==> src/rtl/if_fetch_stage.sv <==
// Instruction-fetch stage: owns the PC, keeps at most one request in flight to
// instruction memory, and holds one fetched instruction for the IF/ID register.
// A redirect squashes any fetch in flight. The response to a squashed fetch is
// dropped when it arrives.
// Optional build macro: IF_MISALIGN_TRAP_EN. When it is defined, a misaligned
// redirect target raises misalign for one cycle.
module if_fetch_stage #(
  parameter logic [31:0] RESET_PC = 32'h0000_0000,
  parameter logic [31:0] NOP_WORD = 32'h0000_0000
) (
  input  logic        clk,
  input  logic        rst,
  input  logic        stall,
  input  logic        redirect,
  input  logic [31:0] redirect_pc,
  output logic        imem_req,
  output logic [31:0] imem_addr,
  input  logic        imem_ready,
  input  logic        imem_rvalid,
  input  logic [31:0] imem_rdata,
  output logic [31:0] IR_IF,
  output logic [31:0] PC_IF,
  output logic        fetch_bubble,
  output logic        misalign
);

  typedef enum logic [1:0] {
    S_IDLE = 2'd0,
    S_WAIT = 2'd1,
    S_DROP = 2'd2
  } fetch_state_t;

  fetch_state_t state, state_d;

  logic [31:0] pc;
  logic [31:0] pc_req;
  logic        out_valid;
  logic        accept;
  logic [31:0] redirect_aligned;

  // The low two bits are masked off so that a redirect target is always word aligned.
  assign redirect_aligned = redirect_pc & 32'hFFFF_FFFC;
  assign accept           = imem_req & imem_ready;
  assign fetch_bubble     = ~out_valid & ~stall;
  assign imem_addr        = pc;

  // Compute the next state and the request. A new request goes out only when the slot will be free by the time its data returns.
  always_comb begin
    state_d  = state;
    imem_req = 1'b0;
    case (state)
      S_IDLE: begin
        imem_req = ~redirect & (~out_valid | ~stall);
        if (imem_req && imem_ready) state_d = S_WAIT;
      end
      S_WAIT: begin
        if (imem_rvalid)   state_d = S_IDLE;
        else if (redirect) state_d = S_DROP;
      end
      S_DROP: begin
        if (imem_rvalid) state_d = S_IDLE;
      end
      default: state_d = S_IDLE;
    endcase
  end

  // FSM state register
  always_ff @(posedge clk) begin
    if (rst) state <= S_IDLE;
    else     state <= state_d;
  end

  // Update the PC and the output slot. A redirect wins over the returned data and over stall.
  always_ff @(posedge clk) begin
    if (rst) begin
      pc        <= RESET_PC;
      out_valid <= 1'b0;
      IR_IF     <= NOP_WORD;
      PC_IF     <= 32'h0000_0000;
    end else if (redirect) begin
      pc        <= redirect_aligned;
      out_valid <= 1'b0;
      IR_IF     <= NOP_WORD;
    end else begin
      if (accept) begin
        pc_req <= pc;
        pc     <= pc + 32'd4;
      end
      if (state == S_WAIT && imem_rvalid) begin
        IR_IF     <= imem_rdata;
        PC_IF     <= pc_req;
        out_valid <= 1'b1;
      end else if (out_valid && !stall) begin
        out_valid <= 1'b0;
        IR_IF     <= NOP_WORD;
      end
    end
  end

`ifdef IF_MISALIGN_TRAP_EN
  // Raise misalign for one cycle after a redirect whose target is not word aligned.
  always_ff @(posedge clk) begin
    if (rst) misalign <= 1'b0;
    else     misalign <= redirect & (redirect_pc[1:0] != 2'b00);
  end
`else
  assign misalign = 1'b0;
`endif

endmodule
==> config.mk <==
export PLATFORM = asap7
export DESIGN_NAME = if_fetch_stage
export DESIGN_NICKNAME = d
export VERILOG_FILES = /design/src/rtl/if_fetch_stage.sv
export SDC_FILE = /design/constraint.sdc
export NUM_CORES = 1
export LEC_CHECK = 0
export BUFFER_PORTS_ARGS = -buffer_cell BUFx2_ASAP7_75t_R
export CORE_UTILIZATION = 55
export CORNER = BC
export DETAILED_ROUTE_END_ITERATION = 12
export PLACE_DENSITY = 0.83
export SETUP_SLACK_MARGIN = 2.0
export SLEW_MARGIN = 10
export SYNTH_ARGS = -nofsm -noshare
export SYNTH_HDL_FRONTEND = slang
export SYNTH_SLANG_ARGS = --single-unit
==> constraint.sdc <==
# times in ps, capacitances in fF
create_clock -name clk -period 270 [get_ports clk]
set_input_delay 54 -clock clk [delete_from_list [all_inputs] [get_ports clk]]
set_output_delay 54 -clock clk [all_outputs]
set_load 1 [all_outputs]
==> impl_metrics.xml, run 1 <==
<?xml version="1.0" encoding="UTF-8"?>
<metrics>
  <group name="global_routing">
    <metric name="via_count_of_the_first_global_routing_pass" unit="">6151</metric>
    <metric name="grt_most_used_layer" unit="">M2</metric>
    <metric name="grt_util_all_layers" unit="%">10.9</metric>
    <metric name="grt-ovfl-total" unit="">0</metric>
    <metric name="grt.m3_usage" unit="%">21.1</metric>
    <metric name="m4_usage" unit="%">4.24</metric>
    <metric name="grt_max_degree" unit="">53</metric>
    <metric name="grt_first_pass_wirelength" unit="mm">2.98</metric>
    <metric name="grt_util_m2" unit="%">24.3</metric>
  </group>
  <group name="sta">
    <metric name="setup-violations-final" unit="">0</metric>
    <metric name="hold_ws" unit="ps">6.49</metric>
    <metric name="worst-slew-pin-transition" unit="ps">117</metric>
    <metric name="timing_max_transition_violations_final" unit="">0</metric>
    <metric name="finalWorstPathRequiredPeriod" unit="ps">246</metric>
    <metric name="hold_viol" unit="">0</metric>
    <metric name="rsz0062_at_grt" unit="">no</metric>
    <metric name="max_freq" unit="MHz">4060</metric>
    <metric name="post-route-period-util" unit="%">91.3</metric>
    <metric name="timing.clock.skew" unit="ps">3.35</metric>
    <metric name="worst_slack" unit="ps">23.6</metric>
    <metric name="slew_headroom" unit="%">63.3</metric>
    <metric name="fin_tns_setup" unit="ps">0</metric>
  </group>
  <group name="setup_path">
    <metric name="timing.setup.critical_path_class" unit="">flip-flop to primary output</metric>
    <metric name="worstPathCellList" unit="">AND2x2 &gt; OA21x2 &gt; AND2x2 &gt; BUFx2</metric>
    <metric name="slowest_delay" unit="ps">47</metric>
    <metric name="path_common_cell" unit="">AND2x2_ASAP7_75t_R</metric>
    <metric name="crit_required" unit="ps">216</metric>
    <metric name="crit_path_end_kind" unit="">primary output</metric>
    <metric name="slowest_stage" unit="">DFFHQNx1_ASAP7_75t_R</metric>
    <metric name="setup.worst_path.start_class" unit="">flip-flop</metric>
    <metric name="cp.arrival" unit="ps">192</metric>
    <metric name="worst-path-max-fanout" unit="">7</metric>
  </group>
  <group name="power_and_ir_drop">
    <metric name="pwr-share-seq" unit="%">40.3</metric>
    <metric name="power-per-cell-area" unit="nW/um^2">19000</metric>
    <metric name="combPwrFrac" unit="%">11.9</metric>
    <metric name="pwr-share-clk" unit="%">47.7</metric>
    <metric name="power.net_switching" unit="mW">0.442</metric>
    <metric name="power.static_leakage" unit="nW">67.4</metric>
    <metric name="p_sw_share" unit="%">22.1</metric>
    <metric name="irDropWorstVdd" unit="V">0.00649</metric>
    <metric name="power.internal" unit="mW">1.56</metric>
  </group>
  <group name="clock_network">
    <metric name="postCtsHoldBufs" unit="">0</metric>
    <metric name="tritoncts_clock_tree" unit="">done</metric>
    <metric name="post_cts.resized_instances" unit="">0</metric>
    <metric name="cts_setup_buffers" unit="">0</metric>
    <metric name="clkSlewWorstSetupHoldPaths" unit="ps">11</metric>
    <metric name="max-clock-path-buffers" unit="">2</metric>
    <metric name="cts_root_buffer" unit="">BUFx4_ASAP7_75t_R</metric>
    <metric name="clock_latency" unit="ps">61</metric>
    <metric name="total_cts_buffers" unit="">17</metric>
    <metric name="htreeDepth" unit="">4</metric>
    <metric name="cts_num_sinks" unit="">125</metric>
  </group>
  <group name="floorplan">
    <metric name="ios" unit="">169</metric>
    <metric name="placementRows" unit="">46</metric>
    <metric name="die-width" unit="um">14.6</metric>
    <metric name="start_util" unit="%">56.1</metric>
    <metric name="design.core.area" unit="sq um">156</metric>
    <metric name="dieArea" unit="sq um">213</metric>
    <metric name="dieHeight" unit="um">14.6</metric>
  </group>
  <group name="placed_design">
    <metric name="dpl.hpwl" unit="mm">1.38</metric>
    <metric name="gpl.final_weighted_congestion" unit="">0.579</metric>
    <metric name="place_worst_setup_slack" unit="ps">29.8</metric>
    <metric name="count_of_buffers_from_port_buffering" unit="">161</metric>
  </group>
  <group name="synth">
    <metric name="syn_area_per_cell" unit="sq um">0.124</metric>
    <metric name="postSynth.topFlopCell" unit="">DFFHQNx1_ASAP7_75t_R</metric>
    <metric name="synthesis.instances" unit="">703</metric>
    <metric name="asyncSetResetFlopFracSynth" unit="%">0</metric>
    <metric name="synth_area" unit="sq um">87.3</metric>
    <metric name="synth.ff_latch_count" unit="">125</metric>
    <metric name="ys_types" unit="">33</metric>
    <metric name="yosys_warnings" unit="">1</metric>
    <metric name="synth.yosys.seq_area_share" unit="%">41.8</metric>
  </group>
  <group name="finish">
    <metric name="final_layout_size_suffix_gt1_share" unit="%">42.8</metric>
    <metric name="area_growth_syn_to_layout" unit="%">21.2</metric>
    <metric name="design.final.nets" unit="">915</metric>
    <metric name="antenna_cells_inserted" unit="">0</metric>
  </group>
  <group name="detailed_routing">
    <metric name="detail_route.first_pass.iterations" unit="">4</metric>
    <metric name="routed_wl" unit="mm">1.89</metric>
    <metric name="antenna_violating_nets_post_route" unit="">0</metric>
    <metric name="vias" unit="">6686</metric>
    <metric name="detail_route.iter0.violations" unit="">210</metric>
    <metric name="post-route-drc-count" unit="">0</metric>
    <metric name="viasPerCell" unit="">7.04</metric>
    <metric name="detail_route.wl_per_cell" unit="um">1.99</metric>
  </group>
  <group name="run_status">
    <metric name="outcome" unit="">complete, no violations</metric>
  </group>
  <group name="flow_run">
    <metric name="max-cap-violations" unit="">0</metric>
  </group>
  <group name="min_path">
    <metric name="min-delay-path-class" unit="">input pin to flip-flop</metric>
  </group>
</metrics>
-- synth_stat cells, types with 2 or more instances --
cell type | instances | area share (%)
INVx1_ASAP7_75t_R | 136 | 6.8
DFFHQNx1_ASAP7_75t_R | 125 | 42
BUFx2_ASAP7_75t_R | 56 | 4.7
AND2x2_ASAP7_75t_R | 48 | 4.8
OA21x2_ASAP7_75t_R | 48 | 5.6
AO21x1_ASAP7_75t_R | 46 | 4.6
NAND2x1_ASAP7_75t_R | 42 | 4.2
OA211x2_ASAP7_75t_R | 42 | 5.6
AO22x1_ASAP7_75t_R | 34 | 5.1
OR4x1_ASAP7_75t_R | 15 | 1.8
OR3x1_ASAP7_75t_R | 13 | 1.3
AND3x1_ASAP7_75t_R | 12 | 1.2
AO32x1_ASAP7_75t_R | 10 | 1.3
AOI21x1_ASAP7_75t_R | 9 | 1.2
NOR2x1_ASAP7_75t_R | 9 | 0.90
OAI21x1_ASAP7_75t_R | 9 | 1.2
OR2x2_ASAP7_75t_R | 7 | 0.70
OR4x2_ASAP7_75t_R | 7 | 0.94
OR5x1_ASAP7_75t_R | 6 | 0.80
NOR3x1_ASAP7_75t_R | 5 | 0.92
AOI211x1_ASAP7_75t_R | 4 | 0.80
AO221x1_ASAP7_75t_R | 3 | 0.50
AOI221x1_ASAP7_75t_R | 3 | 0.70
AND4x1_ASAP7_75t_R | 2 | 0.23
AO31x2_ASAP7_75t_R | 2 | 0.53
BUFx6f_ASAP7_75t_R | 2 | 0.33
NAND3x1_ASAP7_75t_R | 2 | 0.37
-- final cells by class --
cell class,count,area [sq um]
clock buffers,29,6.31
clock inverters,3,0.248
fillers,766,49.8
inverters,136,5.95
multi-input cells,383,40.5
flip-flops and latches,125,36.5
well taps,92,2.68
tie cells,5,0.219
repair buffers,177,13.4
-- cells in the final DEF (no fill, tap or decap), drive strengths merged --
cell / synthesis / routed
AND2: 48 / 48
AND3: 12 / 12
AND4: 2 / 2
AO21: 46 / 46
AO22: 34 / 34
AO221: 3 / 3
AO31: 2 / 2
AO32: 10 / 10
AOI21: 9 / 9
AOI211: 4 / 4
AOI221: 3 / 3
BUF: 58 / 206
DFFHQN: 125 / 125
INV: 136 / 139
NAND2: 42 / 42
NAND3: 2 / 2
NOR2: 9 / 9
NOR3: 5 / 5
OA21: 48 / 48
OA211: 42 / 42
OA221: 1 / 1
OAI21: 9 / 9
OAI22: 1 / 1
OR2: 7 / 7
OR3: 14 / 14
OR4: 22 / 22
OR5: 6 / 6
TIELO: 1 / 5
XNOR2: 2 / 2
-- registers in the layout, indices dropped and copies added (netlist names) --
register,cells
IR_IF,32
PC_IF,30
imem_addr,30
pc_req,30
state,2
out_valid,1
-- worst max-delay path: cells and delay by family, from the launching register on --
family	cells	cell delay, ps
flops	1	47
simple gates	2	42
compound gates	1	26
buf+inv	1	13
-- path summary, 6_finish.rpt --
| check | from | end | slack [ps] | depth (start not counted) |
|---|---|---|---|---|
| setup reg to reg | imem_addr[4] | imem_addr[16] | 29 | 5 |
| setup / recovery | state[0] | imem_req | 24 | 4 |
| hold reg to reg | pc_req[12] | pc_req[12] | 47 | 2 |
| hold / removal | redirect_pc[3] | imem_addr[3] | 6 | 3 |
-- power by group through the flow --
stage,sequential (mW),combinational (mW),clock (mW)
CTS,0.808,0.238,0.965
global placement,0.827,0.234,0
global route,0.811,0.250,0.985
finish,0.808,0.239,0.957
floorplan,0.822,0.186,0
detailed placement,0.828,0.236,0
-- cell families (layout without fill, tap and decap cells) --
kind of cell    count (synthesis)  count (layout)  synth area share (%)
buf+inv                       194             345                  11.8
simple gates                  169             169                  18.3
flops                         125             125                  41.8
other cells                     1               5                0.0501
compound gates                212             212                  27.7
xor+xnor                        2               2                 0.384
-- layer usage --
layer  wire length, um  vias up
M7                   0        -
M6                   0        0
M5                  70        0
M4                 261       86
M3                 864      524
M2                 695     3445
M1                   -     2631
-- per-stage QoR --
stage | std cells | cell area, sq um | util, % | power, mW
floorplan | 707 | 87.4 | - | 1.01
CTS | 950 | 106 | 68.0 | 2.01
global placement | 918 | 99.2 | 63.7 | 1.06
global route | 950 | 106 | 68.0 | 2.05
finish | 950 | 106 | 68.0 | 2.00
detailed placement | 918 | 99.2 | 63.7 | 1.06
Note: power is estimated with default switching activity, not from simulation.
==> run 2: changes to the inputs <==
--- a/config.mk
+++ b/config.mk
@@ -6,12 +6,11 @@
 export NUM_CORES = 1
 export LEC_CHECK = 0
 export BUFFER_PORTS_ARGS = -buffer_cell BUFx2_ASAP7_75t_R
-export CORE_UTILIZATION = 55
+export CORE_UTILIZATION = 59
 export CORNER = BC
 export DETAILED_ROUTE_END_ITERATION = 12
-export PLACE_DENSITY = 0.83
+export PLACE_DENSITY = 0.88
 export SETUP_SLACK_MARGIN = 2.0
-export SLEW_MARGIN = 10
 export SYNTH_ARGS = -nofsm -noshare
 export SYNTH_HDL_FRONTEND = slang
 export SYNTH_SLANG_ARGS = --single-unit
==> constraint.sdc (replaced) <==
# times in ps, capacitances in fF
create_clock -name clk -period 310 [get_ports clk]
set_input_delay 62 -clock clk [delete_from_list [all_inputs] [get_ports clk]]
set_output_delay 62 -clock clk [all_outputs]
set_load 1 [all_outputs]
==> run 2 against run 1 <==
Clock power shrank 22%; register-to-register slack gained 43 ps; combinational power shrank 14%; non-clock buffer count shrank 6; global-route usage grew 0.91 points; first-iteration DRC count shrank 33%; critical path depth is the same; hold slack gained 9.1 ps; critical path type unchanged; critical endpoint unchanged.
==> impl_metrics.xml, run 2 (synthesis gave the netlist of run 1 again) <==
<?xml version="1.0" encoding="UTF-8"?>
<metrics>
  <group name="clock_network">
    <metric name="tritoncts_clock_tree" unit="">done</metric>
    <metric name="max-clock-path-buffers" unit="">2</metric>
    <metric name="postCtsHoldBufs" unit="">0</metric>
    <metric name="cts_setup_buffers" unit="">0</metric>
    <metric name="clkSlewWorstSetupHoldPaths" unit="ps">11</metric>
    <metric name="post_cts.resized_instances" unit="">0</metric>
    <metric name="cts_num_sinks" unit="">125</metric>
    <metric name="clock_latency" unit="ps">62</metric>
    <metric name="cts_root_buffer" unit="">BUFx4_ASAP7_75t_R</metric>
    <metric name="total_cts_buffers" unit="">17</metric>
    <metric name="htreeDepth" unit="">4</metric>
  </group>
  <group name="setup_path">
    <metric name="timing.rr.start" unit="">state[0]</metric>
    <metric name="worstPathCellList" unit="">AND2x2 &gt; OA21x2 &gt; AND2x2 &gt; BUFx2</metric>
    <metric name="setup.worst_path.start_class" unit="">flip-flop</metric>
    <metric name="cp.buffers_inverters" unit="">1</metric>
    <metric name="timing.setup.critical_path_class" unit="">flip-flop to primary output</metric>
    <metric name="cp.depth" unit="">4</metric>
    <metric name="slowest_stage" unit="">DFFHQNx1_ASAP7_75t_R</metric>
    <metric name="crit_required" unit="ps">248</metric>
    <metric name="cp.arrival" unit="ps">195</metric>
    <metric name="slowest_delay" unit="ps">48</metric>
    <metric name="critical_path.endpoint" unit="">imem_req</metric>
    <metric name="crit_path_end_kind" unit="">primary output</metric>
    <metric name="worstRegToRegCells" unit="">4</metric>
    <metric name="crit-reg2reg-capture" unit="">PC_IF[27]</metric>
    <metric name="cpLargestDelayFamily" unit="">flip-flops</metric>
    <metric name="ff2ff_setup_slack" unit="ps">72</metric>
    <metric name="worst-path-max-fanout" unit="">7</metric>
    <metric name="crit_path_start" unit="">state[0]</metric>
    <metric name="path_common_cell" unit="">AND2x2_ASAP7_75t_R</metric>
  </group>
  <group name="placed_design">
    <metric name="count_of_buffers_from_port_buffering" unit="">161</metric>
    <metric name="dpl.hpwl" unit="mm">1.38</metric>
    <metric name="gpl.final_weighted_congestion" unit="">0.618</metric>
  </group>
  <group name="sta">
    <metric name="fin_tns_setup" unit="ps">0</metric>
    <metric name="worst-slew-pin-transition" unit="ps">153</metric>
    <metric name="setup-violations-final" unit="">0</metric>
    <metric name="max_freq" unit="MHz">3890</metric>
    <metric name="timing.clock.skew" unit="ps">3.48</metric>
    <metric name="post-route-period-util" unit="%">82.9</metric>
    <metric name="rsz0062_at_grt" unit="">no</metric>
    <metric name="slew_headroom" unit="%">52.2</metric>
    <metric name="timing_max_transition_violations_final" unit="">0</metric>
    <metric name="finalWorstPathRequiredPeriod" unit="ps">257</metric>
    <metric name="hold_viol" unit="">0</metric>
  </group>
  <group name="finish">
    <metric name="design.final.nets" unit="">909</metric>
    <metric name="final_layout_size_suffix_gt1_share" unit="%">42.2</metric>
    <metric name="area_growth_syn_to_layout" unit="%">19.4</metric>
    <metric name="mostFrequentLayoutCell" unit="">BUFx2_ASAP7_75t_R</metric>
    <metric name="commonest_cells_after_routing_fill_and_taps_aside" unit="">163 x BUFx2_ASAP7_75t_R, 136 x INVx1_ASAP7_75t_R, 125 x DFFHQNx1_ASAP7_75t_R</metric>
    <metric name="largest_reg_flops" unit="">32</metric>
    <metric name="antenna_cells_inserted" unit="">0</metric>
    <metric name="registers.top_by_ff_count" unit="">IR_IF</metric>
  </group>
  <group name="floorplan">
    <metric name="design.core.area" unit="sq um">144</metric>
    <metric name="dieHeight" unit="um">14.2</metric>
    <metric name="ios" unit="">169</metric>
    <metric name="placementRows" unit="">44</metric>
    <metric name="dieArea" unit="sq um">201</metric>
    <metric name="die-width" unit="um">14.2</metric>
    <metric name="start_util" unit="%">60.7</metric>
  </group>
  <group name="global_routing">
    <metric name="grt_util_all_layers" unit="%">11.8</metric>
    <metric name="via_count_of_the_first_global_routing_pass" unit="">6261</metric>
    <metric name="grt-ovfl-total" unit="">0</metric>
    <metric name="grt_max_degree" unit="">54</metric>
    <metric name="grt_first_pass_wirelength" unit="mm">2.99</metric>
  </group>
  <group name="detailed_routing">
    <metric name="detail_route.first_pass.iterations" unit="">4</metric>
    <metric name="post-route-drc-count" unit="">0</metric>
    <metric name="vias" unit="">6732</metric>
    <metric name="detail_route.wirelength.m2" unit="um">662</metric>
    <metric name="antenna_violating_nets_post_route" unit="">0</metric>
    <metric name="detailroute.wirelength.m4" unit="um">308</metric>
    <metric name="viasPerCell" unit="">7.18</metric>
    <metric name="detail_route.wl_per_cell" unit="um">2.04</metric>
    <metric name="m3WireLength" unit="um">861</metric>
    <metric name="detail_route.iter0.violations" unit="">140</metric>
    <metric name="routed_wl" unit="mm">1.91</metric>
  </group>
  <group name="power_and_ir_drop">
    <metric name="p_sw_share" unit="%">22.4</metric>
    <metric name="irDropWorstVdd" unit="V">0.00491</metric>
    <metric name="power-per-cell-area" unit="nW/um^2">15900</metric>
    <metric name="pwr-share-seq" unit="%">42.7</metric>
    <metric name="combPwrFrac" unit="%">12.4</metric>
    <metric name="pwr-share-clk" unit="%">45.0</metric>
    <metric name="power.net_switching" unit="mW">0.370</metric>
    <metric name="power.internal" unit="mW">1.29</metric>
    <metric name="final_total_power" unit="mW">1.66</metric>
    <metric name="power.static_leakage" unit="nW">65.7</metric>
  </group>
  <group name="run_status">
    <metric name="outcome" unit="">complete, no violations</metric>
  </group>
  <group name="min_path">
    <metric name="hold_depth" unit="">3</metric>
    <metric name="min-delay-path-class" unit="">input pin to flip-flop</metric>
  </group>
  <group name="flow_run">
    <metric name="max-cap-violations" unit="">0</metric>
  </group>
</metrics>
## run 2: changes by cell type in the layout (fill, tap and decap cells not counted)
cell / previous run / this run
BUFx3_ASAP7_75t_R: 11 / 7
BUFx24_ASAP7_75t_R: 4 / 2
BUFx4f_ASAP7_75t_R: 3 / 5
BUFx6f_ASAP7_75t_R: 5 / 3
INVx3_ASAP7_75t_R: 2 / 1
INVx5_ASAP7_75t_R: 1 / 0
## run 2: power by group through the flow
stage,clock [mW],sequential (mW),combinational (mW)
after floorplan,0,0.716,0.162
after global placement,0,0.722,0.199
after detailed placement,0,0.723,0.202
after CTS,0.747,0.707,0.204
final,0.745,0.707,0.205
after global routing,0.769,0.708,0.214
## run 2: worst min-delay path, delay by kind of cell
kind,cells,cell delay [ps]
AO/OA/AOI/OAI,1,7
buffers and inverters,1,11
AND/OR/NAND/NOR,1,7
## run 2: routing by layer
layer,up-vias,track usage [%],part of all wire [%]
M1,2617,-,-
M2,3398,25.8,35
M3,617,22.3,45
M4,98,5.60,16
M5,2,4.14,4.2
M6,0,0,0.052
M7,-,0,0
## run 2: worst min path at each step
stage,from,to
2_1_floorplan,pc_req[11],pc_req[11]
3_3_place_gp,pc_req[11],pc_req[11]
3_5_place_dp,pc_req[21],pc_req[21]
4_1_cts,redirect_pc[3],imem_addr[3]
5_1_grt,redirect_pc[3],imem_addr[3]
6_report,redirect_pc[3],imem_addr[3]
## run 2: metrics by stage
stage                     hold slack [ps]  instances  worst slack, ps  instance area (sq um)  util, %
after global placement               46.1        908             58.8                   98.4     68.5
after detailed placement             46.0        908             53.6                   98.4     68.5
after CTS                            14.3        938             53.6                    104     72.5
final                                15.6        938             53.0                    104     72.5
after global routing                 13.1        938             47.2                    104     72.5
after floorplan                      45.1        707             80.6                   87.4        -
## run 2: area by class of cell
cell class	count	area, sq um
clock buffer	29	5.67
tie	5	0.219
fill	712	39.5
multi-input combinational	383	40.5
sequential	125	36.5
inverter	136	5.95
timing repair buffer	171	12.8
tap	88	2.57
clock inverter	1	0.0729
==> run 3: changes to the inputs <==
--- a/config.mk
+++ b/config.mk
@@ -6,10 +6,10 @@
 export NUM_CORES = 1
 export LEC_CHECK = 0
 export BUFFER_PORTS_ARGS = -buffer_cell BUFx2_ASAP7_75t_R
-export CORE_UTILIZATION = 59
+export CORE_UTILIZATION = 55
 export CORNER = BC
 export DETAILED_ROUTE_END_ITERATION = 12
-export PLACE_DENSITY = 0.88
+export PLACE_DENSITY = 0.83
 export SETUP_SLACK_MARGIN = 2.0
 export SYNTH_ARGS = -nofsm -noshare
 export SYNTH_HDL_FRONTEND = slang
==> constraint.sdc (replaced) <==
# times in ps, capacitances in fF
create_clock -name clk -period 268 [get_ports clk]
set_input_delay 53.6 -clock clk [delete_from_list [all_inputs] [get_ports clk]]
set_output_delay 53.6 -clock clk [all_outputs]
set_load 1 [all_outputs]
==> run 3 against run 2 <==
Count of clock-buffer cells in the layout fell by 4; critical path type unchanged; non-clock buffer count rose by 5; critical endpoint unchanged; largest cell class unchanged; sequential power rose by 15%; final area rose by 1.3%; hold slack got worse by 11 ps.
==> impl_metrics.xml, run 3 (synthesis gave the netlist of run 1 again) <==
<?xml version="1.0" encoding="UTF-8"?>
<metrics>
  <group name="sta">
    <metric name="max_freq" unit="MHz">4010</metric>
    <metric name="slew_headroom" unit="%">63.6</metric>
    <metric name="timing.clock.skew" unit="ps">4.98</metric>
    <metric name="rsz0062_at_grt" unit="">no</metric>
    <metric name="fin_tns_setup" unit="ps">0</metric>
    <metric name="hold_viol" unit="">0</metric>
    <metric name="post-route-period-util" unit="%">93.1</metric>
    <metric name="worst-slew-pin-transition" unit="ps">116</metric>
    <metric name="timing_max_transition_violations_final" unit="">0</metric>
    <metric name="finalWorstPathRequiredPeriod" unit="ps">249</metric>
    <metric name="setup-violations-final" unit="">0</metric>
  </group>
  <group name="clock_network">
    <metric name="cts_setup_buffers" unit="">0</metric>
    <metric name="post_cts.resized_instances" unit="">0</metric>
    <metric name="clock_latency" unit="ps">62</metric>
    <metric name="htreeDepth" unit="">4</metric>
    <metric name="max-clock-path-buffers" unit="">2</metric>
    <metric name="total_cts_buffers" unit="">17</metric>
    <metric name="postCtsHoldBufs" unit="">0</metric>
    <metric name="clkSlewWorstSetupHoldPaths" unit="ps">12</metric>
    <metric name="cts_root_buffer" unit="">BUFx4_ASAP7_75t_R</metric>
    <metric name="tritoncts_clock_tree" unit="">done</metric>
    <metric name="cts_num_sinks" unit="">125</metric>
  </group>
  <group name="setup_path">
    <metric name="cpLargestDelayFamily" unit="">flip-flops</metric>
    <metric name="worstPathCellList" unit="">AND2x2 &gt; OA21x2 &gt; AND2x2 &gt; BUFx2</metric>
    <metric name="timing.rr.start" unit="">imem_addr[4]</metric>
    <metric name="cp.buffers_inverters" unit="">1</metric>
    <metric name="crit_path_end_kind" unit="">primary output</metric>
    <metric name="setup.worst_path.start_class" unit="">flip-flop</metric>
    <metric name="slowest_delay" unit="ps">47</metric>
    <metric name="timing.setup.critical_path_class" unit="">flip-flop to primary output</metric>
    <metric name="path_common_cell" unit="">AND2x2_ASAP7_75t_R</metric>
    <metric name="slowest_stage" unit="">DFFHQNx1_ASAP7_75t_R</metric>
    <metric name="crit_required" unit="ps">214</metric>
    <metric name="worst-path-max-fanout" unit="">7</metric>
    <metric name="cp.arrival" unit="ps">196</metric>
    <metric name="ff2ff_setup_slack" unit="ps">23</metric>
    <metric name="crit_path_start" unit="">state[0]</metric>
  </group>
  <group name="finish">
    <metric name="design.final.nets" unit="">914</metric>
    <metric name="area_growth_syn_to_layout" unit="%">21.0</metric>
    <metric name="mostFrequentLayoutCell" unit="">BUFx2_ASAP7_75t_R</metric>
    <metric name="final_layout_size_suffix_gt1_share" unit="%">42.7</metric>
    <metric name="layout.filler_cells" unit="">782</metric>
    <metric name="commonest_cells_after_routing_fill_and_taps_aside" unit="">161 x BUFx2_ASAP7_75t_R, 136 x INVx1_ASAP7_75t_R, 125 x DFFHQNx1_ASAP7_75t_R</metric>
    <metric name="antenna_cells_inserted" unit="">0</metric>
    <metric name="registers.top_by_ff_count" unit="">IR_IF</metric>
    <metric name="largest_reg_flops" unit="">32</metric>
    <metric name="postLayoutCellArea" unit="sq um">106</metric>
  </group>
  <group name="detailed_routing">
    <metric name="detail_route.wirelength.m2" unit="um">704</metric>
    <metric name="routed_wl" unit="mm">1.89</metric>
    <metric name="viasPerCell" unit="">7.12</metric>
    <metric name="detail_route.first_pass.iterations" unit="">4</metric>
    <metric name="route.top_layer_used" unit="">M6</metric>
    <metric name="m3WireLength" unit="um">860</metric>
    <metric name="vias" unit="">6759</metric>
    <metric name="detail_route.iter0.violations" unit="">184</metric>
    <metric name="detail_route.wl_per_cell" unit="um">1.99</metric>
    <metric name="detailroute.wirelength.m4" unit="um">254</metric>
    <metric name="post-route-drc-count" unit="">0</metric>
    <metric name="antenna_violating_nets_post_route" unit="">0</metric>
  </group>
  <group name="power_and_ir_drop">
    <metric name="final_total_power" unit="mW">2.01</metric>
    <metric name="power-per-cell-area" unit="nW/um^2">19000</metric>
    <metric name="power.static_leakage" unit="nW">67.2</metric>
    <metric name="irDropWorstVdd" unit="V">0.00619</metric>
  </group>
  <group name="floorplan">
    <metric name="design.core.area" unit="sq um">156</metric>
    <metric name="die-width" unit="um">14.6</metric>
    <metric name="placementRows" unit="">46</metric>
    <metric name="ios" unit="">169</metric>
    <metric name="dieArea" unit="sq um">213</metric>
    <metric name="start_util" unit="%">56.1</metric>
    <metric name="dieHeight" unit="um">14.6</metric>
  </group>
  <group name="global_routing">
    <metric name="grt_util_all_layers" unit="%">10.8</metric>
    <metric name="via_count_of_the_first_global_routing_pass" unit="">6166</metric>
    <metric name="grt_first_pass_wirelength" unit="mm">2.96</metric>
    <metric name="grt_max_degree" unit="">53</metric>
    <metric name="grt-ovfl-total" unit="">0</metric>
  </group>
  <group name="min_path">
    <metric name="startpoint_of_the_worst_hold_path" unit="">redirect_pc[3]</metric>
    <metric name="min-delay-path-class" unit="">input pin to flip-flop</metric>
  </group>
  <group name="placed_design">
    <metric name="dpl.hpwl" unit="mm">1.39</metric>
    <metric name="gpl.final_weighted_congestion" unit="">0.580</metric>
    <metric name="place_area" unit="sq um">99.1</metric>
    <metric name="count_of_buffers_from_port_buffering" unit="">161</metric>
  </group>
  <group name="flow_run">
    <metric name="max-cap-violations" unit="">0</metric>
  </group>
  <group name="run_status">
    <metric name="outcome" unit="">complete, no violations</metric>
  </group>
</metrics>
==> run 3: worst reg2reg max path, stage by stage (launching register included) <==
cell and delay (ps):
DFFHQNx1_ASAP7_75t_R 48, OR5x1_ASAP7_75t_R 48, OR4x1_ASAP7_75t_R 53, OR4x2_ASAP7_75t_R 47
OA211x2_ASAP7_75t_R 26, OA21x2_ASAP7_75t_R 17
==> run 3: final timing paths <==
path | endpoint | depth (start not counted)
worst max-delay path | imem_req | 4
worst min-delay path | imem_addr[3] | 3
worst max register to register | imem_addr[16] | 5
worst min register to register | pc_req[4] | 2
==> run 3: area by class of cell <==
class | count | area (sq um) | share of cell area [%]
clock inverters | 7 | 0.642 | 0.608
inverters | 136 | 5.95 | 5.64
clock buffers | 25 | 5.82 | 5.51
multi-input cells | 383 | 40.5 | 38.3
tie cells | 5 | 0.219 | 0.207
well taps | 92 | 2.68 | 2.54
flip-flops and latches | 125 | 36.5 | 34.5
repair buffers | 176 | 13.3 | 12.6
==> run 3: metal layers <==
layer / GRT usage [%] / vias up
M1: - / 2628
M6: 0 / 0
M5: 3.27 / 2
M2: 24.7 / 3502
M7: 0 / -
M4: 4.19 / 94
M3: 20.5 / 533
==> run 3: metrics by stage <==
| stage | hold WS (ps) | setup slack (ps) | std cells | utilization [%] |
|---|---|---|---|---|
| 5_1_grt | 2.78 | 13.5 | 949 | 67.8 |
| 3_3_place_gp | 46.0 | 29.0 | 917 | 63.7 |
| 3_5_place_dp | 46.1 | 26.6 | 917 | 63.7 |
| 4_1_cts | 4.54 | 19.6 | 949 | 67.8 |
| 2_1_floorplan | 45.1 | 41.3 | 707 | - |
| 6_report | 4.55 | 18.6 | 949 | 67.8 |
==> run 3: where the power goes <==
part	total (mW)	internal [mW]	leakage (nW)	switching (mW)
logic	0.240	0.123	41.0	0.118
registers	0.814	0.784	20.1	0.0305
clock network	0.952	0.635	6.15	0.317
